`src/rtl/led_pkg.sv`:
```
// led_pkg: mode encoding, scan direction constants and mode sequencing for led_pattern_gen.
package led_pkg;
    typedef enum logic [1:0] {
        COUNT    = 2'd0,
        EXTERNAL = 2'd1,
        SCAN     = 2'd2
    } led_mode_t;
    localparam logic UP   = 1'b0;
    localparam logic DOWN = 1'b1;
    function automatic led_mode_t next_mode(input led_mode_t m);
        return (m == COUNT) ? EXTERNAL : (m == EXTERNAL) ? SCAN : COUNT;
    endfunction
endpackage

```
`src/rtl/led_pattern_gen_if.sv`:
```
// led_pattern_gen_if: control inputs and LED/mode outputs of led_pattern_gen.
interface led_pattern_gen_if #(
    parameter int NO_OF_LEDS = 4,
    parameter int PRESCALE_W = 24,
    parameter int PWM_W      = 4
);
    logic                  mode_switch;
    logic                  ext_counter;
    logic [PRESCALE_W-1:0] prescale_div;
    logic [PWM_W-1:0]      brightness;
    logic [NO_OF_LEDS-1:0] led_out;
    logic [1:0]            mode_out;
    modport master (output mode_switch, ext_counter, prescale_div, brightness, input led_out, mode_out);
    modport slave  (input mode_switch, ext_counter, prescale_div, brightness, output led_out, mode_out);
endinterface

```
`src/rtl/led_prescaler.sv`:
```
// led_prescaler: tick every div+1 cycles; a div lowered below the count fires at once.
module led_prescaler #(
    parameter int PRESCALE_W = 24
) (
    input  logic                  clk,
    input  logic                  reset,
    input  logic                  clear,
    input  logic [PRESCALE_W-1:0] div,
    output logic                  tick
);
    logic [PRESCALE_W-1:0] r_cnt;
    assign tick = (r_cnt >= div);
    always_ff @(posedge clk) begin
        r_cnt <= (reset | clear | tick) ? '0 : r_cnt + PRESCALE_W'(1);
    end
endmodule

```
`src/rtl/led_pattern_gen.sv`:
```
// led_pattern_gen: COUNT/EXTERNAL/SCAN LED pattern generator with prescaled tick.
// Define LED_PWM_EN to gate led_out with a brightness-controlled PWM.
module led_pattern_gen
    import led_pkg::*;
#(
    parameter int NO_OF_LEDS = 4,
    parameter int PRESCALE_W = 24,
    parameter int PWM_W      = 4
) (
    input  logic            clk,
    input  logic            reset,
    led_pattern_gen_if.slave bus
);
    logic                  r_sw_q;
    led_mode_t             r_mode, w_mode_nxt;
    logic [NO_OF_LEDS-1:0] r_pat, w_pat_nxt, r_led;
    logic                  r_dir, w_dir_nxt;
    logic                  w_edge, w_tick, w_gate;

    assign w_edge = bus.mode_switch & ~r_sw_q;

    led_prescaler #(.PRESCALE_W(PRESCALE_W)) u_prescaler (
        .clk   (clk),
        .reset (reset),
        .clear (w_edge),
        .div   (bus.prescale_div),
        .tick  (w_tick)
    );

    // A mode-change cycle never updates the pattern, except that entering SCAN reloads it.
    always_comb begin
        w_mode_nxt = r_mode;
        w_pat_nxt  = r_pat;
        w_dir_nxt  = r_dir;
        if (w_edge) begin
            w_mode_nxt = next_mode(r_mode);
            if (w_mode_nxt == SCAN) begin
                w_pat_nxt = NO_OF_LEDS'(1);
                w_dir_nxt = UP;
            end
        end else if (r_mode == COUNT) begin
            w_pat_nxt = w_tick ? r_pat + NO_OF_LEDS'(1) : r_pat;
        end else if (r_mode == EXTERNAL) begin
            w_pat_nxt = r_pat + NO_OF_LEDS'(bus.ext_counter);
        end else if (r_mode == SCAN) begin
            if (w_tick && !$onehot(r_pat)) begin
                w_pat_nxt = NO_OF_LEDS'(1);
                w_dir_nxt = UP;
            end else if (w_tick && r_dir == UP) begin
                w_pat_nxt = r_pat << 1;
                w_dir_nxt = r_pat[NO_OF_LEDS-2] ? DOWN : UP;
            end else if (w_tick) begin
                w_pat_nxt = r_pat >> 1;
                w_dir_nxt = r_pat[1] ? UP : DOWN;
            end
        end else begin
            w_mode_nxt = COUNT;
        end
    end

`ifdef LED_PWM_EN
    logic [PWM_W-1:0] r_pwm_cnt;
    always_ff @(posedge clk) begin
        r_pwm_cnt <= reset ? '0 : r_pwm_cnt + PWM_W'(1);
    end
    assign w_gate = (r_pwm_cnt < bus.brightness);
`else
    logic [PWM_W-1:0] w_unused_brightness;
    assign w_unused_brightness = bus.brightness;
    assign w_gate = 1'b1;
`endif

    always_ff @(posedge clk) begin
        if (reset) begin
            r_sw_q <= 1'b1;
            r_mode <= COUNT;
            r_pat  <= '0;
            r_dir  <= UP;
            r_led  <= '0;
        end else begin
            r_sw_q <= bus.mode_switch;
            r_mode <= w_mode_nxt;
            r_pat  <= w_pat_nxt;
            r_dir  <= w_dir_nxt;
            r_led  <= r_pat & {NO_OF_LEDS{w_gate}};
        end
    end

    assign bus.led_out  = r_led;
    assign bus.mode_out = r_mode;
endmodule

```
`src/flat_wrapper.sv`:
```
// flat-port wrapper written by rule: the top's interface ports become plain ports
module led_pattern_gen_flat import led_pkg::*;
#(
    parameter int NO_OF_LEDS = 4,
    parameter int PRESCALE_W = 24,
    parameter int PWM_W      = 4
)
  (clk, reset, bus_mode_switch, bus_ext_counter, bus_prescale_div, bus_brightness, bus_led_out, bus_mode_out);
  led_pattern_gen_if #(.NO_OF_LEDS(NO_OF_LEDS), .PRESCALE_W(PRESCALE_W), .PWM_W(PWM_W)) bus_i ();
  input  logic clk;
  input  logic reset;
  input wire logic [$bits(bus_i.mode_switch)-1:0] bus_mode_switch;
  input wire logic [$bits(bus_i.ext_counter)-1:0] bus_ext_counter;
  input wire logic [$bits(bus_i.prescale_div)-1:0] bus_prescale_div;
  input wire logic [$bits(bus_i.brightness)-1:0] bus_brightness;
  output wire logic [$bits(bus_i.led_out)-1:0] bus_led_out;
  output wire logic [$bits(bus_i.mode_out)-1:0] bus_mode_out;
  assign bus_i.mode_switch = bus_mode_switch;
  assign bus_i.ext_counter = bus_ext_counter;
  assign bus_i.prescale_div = bus_prescale_div;
  assign bus_i.brightness = bus_brightness;
  assign bus_led_out = bus_i.led_out;
  assign bus_mode_out = bus_i.mode_out;
  led_pattern_gen #(.NO_OF_LEDS(NO_OF_LEDS), .PRESCALE_W(PRESCALE_W), .PWM_W(PWM_W)) u_core (.clk(clk), .reset(reset), .bus(bus_i));
endmodule
```
`config.mk`:
```
export PLATFORM = ihp-sg13g2
export DESIGN_NAME = led_pattern_gen_flat
export DESIGN_NICKNAME = d
export VERILOG_FILES = /design/src/rtl/led_pkg.sv /design/src/rtl/led_pattern_gen_if.sv /design/src/rtl/led_prescaler.sv /design/src/rtl/led_pattern_gen.sv /design/src/flat_wrapper.sv
export SDC_FILE = /design/constraint.sdc
export NUM_CORES = 1
export LEC_CHECK = 0
export ABC_AREA = 0
export BUFFER_PORTS_ARGS = -buffer_cell sg13g2_buf_2
export CAP_MARGIN = 40
export CORE_ASPECT_RATIO = 1.25
export CORE_UTILIZATION = 25
export DETAILED_ROUTE_END_ITERATION = 7
export PLACE_DENSITY = 0.5
export SETUP_SLACK_MARGIN = 0.5
export SYNTH_ARGS = -nofsm -noshare
export SYNTH_HDL_FRONTEND = slang
export SYNTH_SLANG_ARGS = --single-unit
```
`constraint.sdc`:
```
create_clock -name clk -period 1.9 [get_ports clk]
set_input_delay 0.095 -clock clk [delete_from_list [all_inputs] [get_ports clk]]
set_output_delay 0.095 -clock clk [all_outputs]
set_load 0.02 [all_outputs]
```
## Word level (Yosys, flattened, before mapping)

Index checks and enable logic that the tools add are counted.
W data, S select, Z words.

| operators by class | value |
|---|---|
| divide/modulo/power cells | 0 |
| reductions and logical operators | 10 |
| muxes and demuxes | 25 |
| bitwise logic cells | 5 |
| shifts and indexed selects | 0 |
| $mul | 0 |
| equal/unequal tests | 10 |
| add/subtract/negate cells | 6 |
| magnitude comparators | 1 |

Operator list:

| kind | number |
|---|---|
| $mux W4 | 9 |
| $add A24 B1 Y24 const B | 1 |
| $ge A24 B24 Y1 | 1 |
| $mux W2 | 6 |
| $mux W1 | 10 |
| $reduce_bool A4 Y1 | 2 |
| $ne A2 B2 Y1 const B | 3 |
| $ne A6 B5 Y1 const B | 1 |
| $reduce_and A5 Y1 | 1 |
| $add A1 B1 Y2 | 2 |
| $add A4 B1 Y4 | 1 |
| $add A4 B1 Y4 const B | 1 |
| $eq A2 B2 Y1 const B | 2 |
| $reduce_and A4 Y1 | 1 |
| $add A3 B3 Y3 | 1 |
| $eq A3 B1 Y1 const B | 1 |
| $ne A3 B3 Y1 const B | 1 |
| $reduce_and A3 Y1 | 1 |
| $eq A2 B1 Y1 const B | 1 |
| $logic_and A1 B1 Y1 | 2 |
| $logic_not A2 Y1 | 1 |
| $ne A2 B1 Y1 const B | 1 |
| $not A1 Y1 | 2 |
| $or A1 B1 Y1 | 2 |
| 3 further kinds | 3 |

| storage, ports and cells | value |
|---|---|
| output and inout port bits | 6 |
| flip-flop bits (word level) | 36 |
| ROM bits | 0 |
| memory bits (writable) | 0 |
| latch bits | 0 |
| word-level logic and storage cells | 63 |
| memories | 0 |

## Logic depth before layout (Yosys ltp)

Gate-level depths: netlist of the first run.

| depth | value |
|---|---|
| word-level depth | 10 |
| depth in mapped cells | 10 |
| mapped depth without buffers | 9 |

## By module

A second synthesis of the first run with hierarchy kept.

| unflattened totals | value |
|---|---|
| cell total of the unflattened synthesis | 295 |
| area, all modules | 4495.9 um^2 |

Modules (own cells, without submodules):

| module | cells an instance | area each (um^2) | times used |
|---|---|---|---|
| led_prescaler | 199 | 3129.7 | 1 |
| led_pattern_gen | 96 | 1366.2 | 1 |

## Least setup slack after synthesis of the first run

OpenSTA, ideal clock, no wires.

| path | value |
|---|---|
| kind | reg-to-reg |
| start | reg u_core.u_prescaler.r_cnt[3] |
| end | reg u_core.u_prescaler.r_cnt[18] |
| stages on the path, launching flop included | 10 |
| required time | 1.779 ns |
| path buffers | 0 |
| arrival time | 1.435 ns |
| path slack | 0.345 ns |
| cells stage by stage | dfrbpq_1 > nand3_1 > nor3_2 > and4_2 > and4_1 > and2_2 > and2_2 > nand4_1 > xor2_1 > nor2_2 |

| on the way | value |
|---|---|
| longest elaborated chain between the ends | 2 |

Ends and longest elaborated chain:

| what | line | text |
|---|---|---|
| start, declared | led_prescaler.sv:11 | `logic [PRESCALE_W-1:0] r_cnt;` |
| start signal, assigned | led_prescaler.sv:14 | `r_cnt <= (reset \| clear \| tick) ? '0 : r_cnt + PRESCALE_W'(1);` |
| $ge A24 B24 Y1 | led_prescaler.sv:12 | `assign tick = (r_cnt >= div);` |
| $or A1 B1 Y1 | led_prescaler.sv:14 |  |

Several ways; a longest one is shown, not always the timed one.
A chain may end at the register's enable or synchronous reset.

## Final worst setup path of the first run

| path | value |
|---|---|
| start | reg u_core.u_prescaler.r_cnt[8] |
| end | reg u_core.r_pat[3] |

| on the way | value |
|---|---|
| longest elaborated chain between the ends | 8 |

Ends and longest elaborated chain:

| what | line | text |
|---|---|---|
| $ge A24 B24 Y1 * | led_prescaler.sv:12 |  |
| $logic_and A1 B1 Y1 | led_pattern_gen.sv:49 | `end else if (w_tick && r_dir == UP) begin` |
| $mux W4 | led_pattern_gen.sv:49 |  |
| $mux W4 | led_pattern_gen.sv:46 | `if (w_tick && !$onehot(r_pat)) begin` |
| $mux W4 | led_pattern_gen.sv:45 | `end else if (r_mode == SCAN) begin` |
| $mux W4 | led_pattern_gen.sv:43 | `end else if (r_mode == EXTERNAL) begin` |
| $mux W4 | led_pattern_gen.sv:41 | `end else if (r_mode == COUNT) begin` |
| $mux W4 | led_pattern_gen.sv:35 | `if (w_edge) begin` |
| end signal, assigned | led_pattern_gen.sv:83 | `r_pat <= w_pat_nxt;` |
| end, declared | led_pattern_gen.sv:16 | `logic [NO_OF_LEDS-1:0] r_pat, w_pat_nxt, r_led;` |

Mark *: on every way between the ends. The rest lies on a longest branch, timed or not. The select of a mux whose other input is x is not followed.

==> results of run 1 <==
[metrics by stage]
step	instances	cell area (um2)	total power [W]
6_report	431	5800	0.00182
5_1_grt	431	5800	0.00189
3_3_place_gp	377	4920	0.00118
3_5_place_dp	377	4920	0.00118
4_1_cts	418	5600	0.00182
2_1_floorplan	339	4580	0.00114
[per-layer routing]
metal,share of wire,routed length [um],vias to the layer above
Metal1,-,-,1266
Metal4,0.018,154,0
Metal5,0,0,-
Metal3,0.41,3490,35
Metal2,0.57,4880,936
[registers in the layout (all words and copies together), names as in the netlist]
| signal | count |
|---|---|
| u_core.bus.mode_out | 2 |
| u_core.bus.led_out | 4 |
| u_core.r_pat | 4 |
| u_core.u_prescaler.r_cnt | 24 |
| u_core.r_sw_q | 1 |
| u_core.r_dir | 1 |
[power breakdown]
part	internal, W	total (W)	switching, W
combinational	0.0000846	0.000165	0.0000804
sequential	0.00104	0.00105	0.00000820
clock	0.000372	0.000600	0.000228
total	0.00150	0.00182	0.000317
[cells in the mapped netlist, drive strengths merged, types with 10 or more instances]
master | n | area (um2)
a21oi | 22 | 200
dfrbpq | 36 | 1760
inv | 20 | 111
nand2 | 14 | 105
nand2b | 25 | 227
nand3 | 10 | 90.7
nor2 | 45 | 334
nor2b | 22 | 200
o21ai | 15 | 136
xnor2 | 18 | 261
xor2 | 15 | 218
[cells by family after synthesis]
| group | Yosys count | synth area share |
|---|---|---|
| simple gates | 158 | 0.329 |
| buf+inv | 28 | 0.0391 |
| flops | 36 | 0.409 |
| xor+xnor | 33 | 0.111 |
| compound gates | 48 | 0.111 |
| other cells | 1 | 0.00168 |
[cell type report]
cell class                 instances  area share
sequential                        36       0.308
clock buffer                      12      0.0403
timing repair buffer              84       0.151
multi-input combinational        239       0.433
tie                               36      0.0450
inverter                          20      0.0191
clock inverter                     4     0.00375
[repair_timing]
action                     4_1_cts  5_1_grt
setup buffers                   25       13
gates resized for setup         37       20
setup endpoints to repair       29       29
pin swaps                       21       23
[worst min path at each step]
stage                     start                    end  slack, ns
final                     reset  u_core.bus.led_out[2]       0.08
after detailed placement  reset  u_core.bus.led_out[3]       0.26
after CTS                 reset  u_core.bus.led_out[2]       0.08
after floorplan           reset  u_core.bus.led_out[1]       0.16
after global routing      reset  u_core.bus.led_out[3]       0.08
after global placement    reset  u_core.bus.led_out[3]       0.27
[critical path, stage by stage, from the launching register on]
cell,delay [ns]
dfrbpq_2,0.20
nor2b_2,0.12
a21oi_1,0.04
o21ai_1,0.10
and4_1,0.17
a221oi_1,0.07
buf_2,0.10
o21ai_1,0.11
buf_2,0.14
buf_8,0.09
a22oi_1,0.05
nor4_1,0.16
a21o_1,0.10
==> impl_metrics.py, run 1 <==
metrics = {
    "floorplan": {
        "pin_count": 38,
        "die_area_mm2": 0.0277,
        "design.core.area_mm2": 0.0168,
        "die_w_um": 153,
        "nWellTaps": 0,
        "num_rows": 38,
        "die_h_um": 182,
        "initial_core_util": 0.257,
    },
    "setup_path": {
        "worstRegToRegCells": 12,
        "critPathLaunchType": "flop",
        "critPathLaunch": "u_core.u_prescaler.r_cnt[8]",
        "reg2reg_from": "u_core.u_prescaler.r_cnt[8]",
        "path_max_fanout": 6,
        "r2r-end": "u_core.r_pat[3]",
        "crit_arrival_ns": 1.64,
        "reg2reg_slack_ns": 0.32,
        "crit_required_ns": 1.95,
        "cp-endpoint": "u_core.r_pat[3]",
        "critPathKind": "flop to flop",
        "setup.worst_path.end_class": "flop",
    },
    "sta": {
        "timing.fmax_mhz": 631,
        "worst_slew_pin_slew_ns": 0.242,
        "finalSetupViolations": 0,
        "holdWs_ns": 0.0834,
        "finalCriticalPeriod_ns": 1.58,
        "grt_setup_unrepaired": "true",
        "tns_ns": 0,
        "fanout_violations": 0,
        "period_share": 0.834,
        "skew_ns": 0.00451,
        "hold_violations": 0,
        "setup_ws_ns": 0.315,
        "slew_violations": 0,
        "relSlewSlack": 0.903,
    },
    "finish": {
        "layout_commonest_cell": "buf_1",
        "drive_gt1_frac": 0.246,
        "final_core_util": 0.345,
        "multiInputGateArea_mm2": 0.00251,
        "final_cell_mix": "44 x buf_1, 36 x buf_2, 36 x tiehi",
        "area_growth_syn_to_layout_pct": 34.5,
        "n_antenna_cell": 0,
        "fill_cells": 1136,
        "ff_latch_area_mm2": 0.00179,
        "nNetsFinal": 458,
    },
    "global_routing": {
        "overflow": 0,
        "grt_usage": 0.0428,
        "grt_pass1_vias": 2313,
        "grt_util_metal3": 0.0689,
        "metal2_usage": 0.107,
        "use_metal4": 0,
        "grt_pass1_wl_mm": 13.6,
        "grt_max_degree": 9,
        "antenna_found_initial": 0,
        "busiest_layer": "Metal2",
    },
    "clock_network": {
        "cts_tree": "built",
        "root_buffer": "buf_8",
        "insertion_delay_ns": 0.17,
        "clockBufferDepth": 2,
        "htree_levels": 3,
        "cts_inserted_buffers": 9,
        "cts_hold_buf": 0,
        "clkTransAtPathRegs_ns": 0.03,
        "clock-sinks": 36,
    },
    "route": {
        "routed_via_density": 5.19,
        "drc": 0,
        "wl_per_cell_um": 19.8,
        "final_antenna_net_count": 0,
        "drt-total-wl_mm": 8.52,
        "drt_iter0_drc": 118,
        "via_count": 2237,
        "drtPass1Iterations": 4,
    },
    "hold_path": {
        "hold_class": "primary input to flop",
        "hold_depth": 2,
    },
    "pwr": {
        "worst_ir_drop_vdd_mv": 2.43,
        "cellPowerDensity_mw_per_mm2": 313,
        "p_leak_nw": 710,
    },
    "synthesis": {
        "ys_types": 30,
        "synth_ff_type": "dfrbpq_1",
        "yosysWarnings": 1,
        "ys_seq_area_frac": 0.409,
        "synth-seq-cells": 36,
        "syn_inst": 304,
        "syn_avg_cell_area_um2": 14.2,
        "syn_area_mm2": 0.00432,
    },
    "placed_design": {
        "place_ws_ns": 0.252,
        "portBuffers": 33,
        "gp_congestion": 0.509,
        "post-dp-hpwl_mm": 6.32,
    },
    "job": {
        "max_cap_violations": 0,
    },
    "status": {
        "status": "finished, final reports clean",
    },
}
(Power assumes the default switching activity.)
==> inputs of run 2 (changes only) <==
Settings changed: PLACE_DENSITY 0.5 to 0.51.
Clock period 1.9 ns to 1.45 ns, I/O delays scaled along.
==> impl_metrics.py, run 2 (synthesis gave the netlist of run 1 again) <==
metrics = {
    "setup_path": {
        "cpPeakStageDelay_ns": 0.19,
        "crit_required_ns": 1.50,
        "critPathLaunchType": "flop",
        "setup.worst_path.end_class": "flop",
        "reg2reg_slack_ns": -0.11,
        "critPathKind": "flop to flop",
        "crit_arrival_ns": 1.61,
        "slowest_stage": "dfrbpq_2",
        "path_max_fanout": 6,
        "crit_path_cell_trace": "nor2b_2 -> a21oi_1 -> o21ai_1 -> and4_1 -> a221oi_1 -> buf_2 -> o21ai_1 -> buf_2 -> a22oi_1 -> nor4_2 -> a21o_1",
    },
    "global_routing": {
        "grt_usage": 0.0434,
        "antenna_found_initial": 0,
        "grt_pass1_wl_mm": 13.6,
        "overflow": 0,
        "grt_pass1_vias": 2306,
        "grt_max_degree": 9,
    },
    "sta": {
        "fanout_violations": 0,
        "finalCriticalPeriod_ns": 1.56,
        "grt_setup_unrepaired": "true",
        "hold_violations": 0,
        "worst_slew_pin_slew_ns": 0.261,
        "holdWs_ns": 0.0702,
        "setup_ws_ns": -0.110,
        "skew_ns": 0.00311,
        "period_share": 1.08,
        "relSlewSlack": 0.896,
        "timing.fmax_mhz": 641,
        "slew_violations": 0,
        "finalSetupViolations": 10,
    },
    "route": {
        "via_count": 2343,
        "final_antenna_net_count": 0,
        "drt-total-wl_mm": 8.57,
        "drtPass1Iterations": 7,
        "drc": 0,
        "wl_per_cell_um": 18.8,
        "drt_iter0_drc": 137,
        "routed_via_density": 5.14,
    },
    "clock_network": {
        "clock-sinks": 36,
        "insertion_delay_ns": 0.17,
        "root_buffer": "buf_8",
        "clockBufferDepth": 2,
        "htree_levels": 3,
        "cts_hold_buf": 0,
        "cts_inserted_buffers": 9,
        "cts_tree": "built",
        "clkTransAtPathRegs_ns": 0.03,
    },
    "placed_design": {
        "portBuffers": 33,
        "gp_congestion": 0.477,
        "place_inst": 425,
        "post-dp-hpwl_mm": 6.81,
    },
    "pwr": {
        "worst_ir_drop_vdd_mv": 3.40,
        "p_leak_nw": 699,
        "cellPowerDensity_mw_per_mm2": 395,
    },
    "status": {
        "status": "finished with violations",
        "violations": "negative setup slack",
    },
    "floorplan": {
        "nWellTaps": 0,
        "die_w_um": 153,
        "design.core.area_mm2": 0.0168,
        "die_area_mm2": 0.0277,
        "die_h_um": 182,
        "initial_core_util": 0.257,
        "num_rows": 38,
        "pin_count": 38,
    },
    "finish": {
        "largest_register_ffs": 24,
        "fill_cells": 1133,
        "final_cells": 456,
        "layout_commonest_cell": "buf_1",
        "nNetsFinal": 484,
        "final_cell_mix": "65 x buf_1, 39 x buf_2, 36 x tiehi",
        "area_growth_syn_to_layout_pct": 40.0,
        "n_antenna_cell": 0,
        "drive_gt1_frac": 0.246,
        "regMostFlops": "u_core.u_prescaler.r_cnt",
    },
    "job": {
        "max_cap_violations": 0,
    },
    "hold_path": {
        "hold_class": "primary input to flop",
    },
}
[run 2: cell types whose count changed in the layout (fill, tap and decap cells not counted)]
cell      before  now
dfrbpq_2      12   13
buf_1         44   65
nor4_2         1    2
buf_16         4    5
nor4_1         4    3
dfrbpq_1      24   23
buf_2         36   39
[run 2: where the power goes]
group | internal [W] | total, W | switching, W
Sequential | 0.00137 | 0.00138 | 0.00000959
Combinational | 0.000124 | 0.000237 | 0.000112
Clock | 0.000479 | 0.000775 | 0.000296
Total | 0.00197 | 0.00239 | 0.000417
[run 2: stage by stage]
stage                     setup TNS [ns]  total power [W]  instance area, um2  setup slack, ns  utilization
final                             -0.336          0.00239                6040           -0.110        0.359
after global routing               -3.59          0.00249                6040           -0.245        0.359
after CTS                         -0.113          0.00241                5950          -0.0449        0.354
after detailed placement          -0.564          0.00158                5400          -0.0876        0.321
after global placement            -0.484          0.00158                5400           -0.112        0.321
after floorplan                        0          0.00150                4700           0.0122            -
[run 2: cell type report]
cell class / count / area, um2 / share of cell area
Multi-Input combinational cell: 239 / 2530 / 0.418
Sequential cell: 36 / 1790 / 0.296
Clock buffer: 11 / 227 / 0.0375
Inverter: 20 / 111 / 0.0183
Clock inverter: 4 / 21.8 / 0.00360
Timing Repair Buffer: 110 / 1110 / 0.183
Tie cell: 36 / 261 / 0.0432
[run 2: final timing paths]
path	from	endpoint	cells past startpoint
setup / recovery	u_core.u_prescaler.r_cnt[8]	u_core.r_pat[3]	11
hold / removal	reset	u_core.bus.led_out[2]	2
hold reg to reg	u_core.u_prescaler.r_cnt[23]	u_core.u_prescaler.r_cnt[23]	2
setup reg to reg	u_core.u_prescaler.r_cnt[8]	u_core.r_pat[3]	11
[run 2: repair_timing]
item,4_1_cts,5_1_grt
gates cloned,0,0
gates resized for setup,29,7
pin swaps,15,16
setup buffers,10,6
setup endpoints to repair,29,29
[run 2: per-layer routing]
layer | routed length (um) | up-vias | global-route usage
Metal4 | 257 | 0 | 0
Metal2 | 4790 | 981 | 0.115
Metal5 | 0 | - | 0
Metal3 | 3520 | 51 | 0.0648
Metal1 | - | 1311 | -
[run 2: worst max-delay path: cells and delay by family (launching register included)]
kind	cells	cell delay, ns
AO/OA/AOI/OAI	6	0.55
AND/OR/NAND/NOR	3	0.44
buffers and inverters	2	0.26
flip-flops	1	0.19
==> inputs of run 3 (changes only) <==
Settings changed: RECOVER_POWER set to 25, REMOVE_ABC_BUFFERS set to 1, SLEW_MARGIN set to 20.
==> impl_metrics.py, run 3 (synthesis gave the netlist of run 1 again) <==
metrics = {
    "route": {
        "final_antenna_net_count": 0,
        "drt-metal2-wl_mm": 5.10,
        "wl_per_cell_um": 20.2,
        "drc": 0,
        "via_count": 2272,
        "wl_metal4_um": 99,
        "drt_iter0_drc": 91,
        "drt-total-wl_mm": 8.87,
        "routed_via_density": 5.16,
        "drtPass1Iterations": 4,
        "route.metal3.wl_mm": 3.67,
    },
    "clock_network": {
        "cts_hold_buf": 0,
        "root_buffer": "buf_8",
        "cts_tree": "built",
        "htree_levels": 3,
        "cts_inserted_buffers": 9,
        "insertion_delay_ns": 0.17,
        "clock-sinks": 36,
        "clkTransAtPathRegs_ns": 0.03,
        "clockBufferDepth": 2,
    },
    "floorplan": {
        "design.core.area_mm2": 0.0168,
        "initial_core_util": 0.257,
        "die_h_um": 182,
        "die_w_um": 153,
        "pin_count": 38,
        "die_area_mm2": 0.0277,
        "nWellTaps": 0,
        "num_rows": 38,
    },
    "global_routing": {
        "antenna_found_initial": 0,
        "grt_pass1_vias": 2255,
        "grt_pass1_wl_mm": 13.9,
        "grt_max_degree": 9,
        "grt_usage": 0.0448,
        "busiest_layer": "Metal2",
        "grt_util_metal3": 0.0664,
        "overflow": 0,
        "use_metal4": 0,
        "metal2_usage": 0.119,
    },
    "hold_path": {
        "min_to": "u_core.r_sw_q",
        "hold_depth": 2,
        "hold_class": "primary input to flop",
        "hp-start": "bus_mode_switch",
    },
    "pwr": {
        "comb_power_share": 0.090,
        "worst_ir_drop_vdd_mv": 4.94,
        "cellPowerDensity_mw_per_mm2": 403,
        "power_frac_seq": 0.587,
        "p_switching_w": 0.000414,
        "p_int_w": 0.00193,
        "p_leak_nw": 707,
        "switching_share": 0.176,
        "p_clk_frac": 0.324,
        "finalPower_w": 0.00235,
    },
    "sta": {
        "slew_violations": 0,
        "timing.fmax_mhz": 655,
        "worst_slew_pin_slew_ns": 0.253,
        "finalSetupViolations": 28,
        "grt_setup_unrepaired": "true",
        "relSlewSlack": 0.899,
        "hold_violations": 0,
        "skew_ns": 0.00409,
        "period_share": 1.05,
        "fanout_violations": 0,
        "finalCriticalPeriod_ns": 1.53,
        "setup_ws_ns": -0.0764,
        "holdWs_ns": 0.0795,
    },
    "setup_path": {
        "setup.worst_path.end_class": "flop",
        "path_max_fanout": 4,
        "critPathLaunchType": "flop",
        "reg2reg_slack_ns": -0.08,
        "r2r-end": "u_core.u_prescaler.r_cnt[15]",
        "reg2reg_from": "u_core.u_prescaler.r_cnt[2]",
        "crit_required_ns": 1.51,
        "critPathKind": "flop to flop",
        "worstRegToRegCells": 10,
        "crit_arrival_ns": 1.58,
    },
    "finish": {
        "area_growth_syn_to_layout_pct": 34.9,
        "layout_commonest_cell": "buf_1",
        "fill_cells": 1142,
        "regMostFlops": "u_core.u_prescaler.r_cnt",
        "n_antenna_cell": 0,
        "largest_register_ffs": 24,
        "nNetsFinal": 470,
        "drive_gt1_frac": 0.209,
        "final_cell_mix": "55 x buf_1, 36 x tiehi, 33 x buf_2",
    },
    "placed_design": {
        "post-dp-hpwl_mm": 7.05,
        "portBuffers": 33,
        "gp_congestion": 0.488,
    },
    "status": {
        "violations": "negative setup slack",
        "status": "finished with violations",
    },
    "job": {
        "max_cap_violations": 0,
    },
}
-- run 3: cell count changes in the layout (fill, tap and decap cells not counted), moves of 2 or more --
cell	change
dfrbpq_2	-7
nand2_2	-3
nand2_1	+3
buf_16	-2
a21oi_2	-3
dfrbpq_1	+7
buf_2	-6
buf_1	-10
a21oi_1	+3
buf_8	+2
-- run 3: area by class of cell --
type | count | area, um2 | area share
clock buffer | 9 | 212 | 0.0365
multi-input combinational | 239 | 2490 | 0.428
sequential | 36 | 1770 | 0.305
timing repair buffer | 96 | 953 | 0.164
tie | 36 | 261 | 0.0449
inverter | 20 | 111 | 0.0190
clock inverter | 4 | 21.8 | 0.00374
-- run 3: routing by layer --
layer	up-vias	part of all wire
Metal4	0	0.011
Metal3	24	0.41
Metal2	964	0.57
Metal1	1284	-
Metal5	-	0
-- run 3: power by group through the flow --
stage / clock (W) / combinational (W) / sequential, W
finish: 0.000760 / 0.000211 / 0.00138
global route: 0.000836 / 0.000232 / 0.00138
CTS: 0.000784 / 0.000204 / 0.00138
detailed placement: 0 / 0.000183 / 0.00139
global placement: 0 / 0.000182 / 0.00139
floorplan: 0 / 0.0000915 / 0.00139
-- run 3: critical path, cell delays in order (launching register included) --
cell	delay [ns]
dfrbpq_2	0.20
nand3_1	0.14
nor3_2	0.13
and4_2	0.19
and4_1	0.18
and2_2	0.13
and2_2	0.12
buf_2	0.09
nand2_1	0.06
xnor2_1	0.12
nor2_2	0.06
-- run 3: worst max path at each step --
stage,slack [ns],cells after the start,end,startpoint
floorplan,-0.18,7,u_core.u_prescaler.r_cnt[10],u_core.u_prescaler.r_cnt[14]
global placement,-0.14,10,u_core.r_pat[3],u_core.u_prescaler.r_cnt[8]
detailed placement,-0.13,10,u_core.u_prescaler.r_cnt[15],u_core.u_prescaler.r_cnt[4]
CTS,-0.12,11,u_core.u_prescaler.r_cnt[2],u_core.u_prescaler.r_cnt[8]
global route,-0.21,11,u_core.r_pat[0],u_core.u_prescaler.r_cnt[8]
finish,-0.08,10,u_core.u_prescaler.r_cnt[15],u_core.u_prescaler.r_cnt[2]
-- run 3: stage by stage --
stage               area, um2  cells  setup TNS (ns)  utilization  worst slack (ns)
floorplan                4510    331           -4.69            -            -0.185
global placement         5310    420           -2.31        0.315            -0.136
detailed placement       5310    420           -2.56        0.315            -0.135
CTS                      5740    437           -3.12        0.341            -0.123
global route             5820    440           -5.59        0.346            -0.212
finish                   5820    440           -1.40        0.346           -0.0764
-- run 3: what timing repair did --
item                                   4_1_cts  5_1_grt
gates resized for setup                     32       10
setup endpoints to repair                   29       29
setup buffers                                4        3
endpoints found under the hold margin        0        0
pin swaps                                   31       14
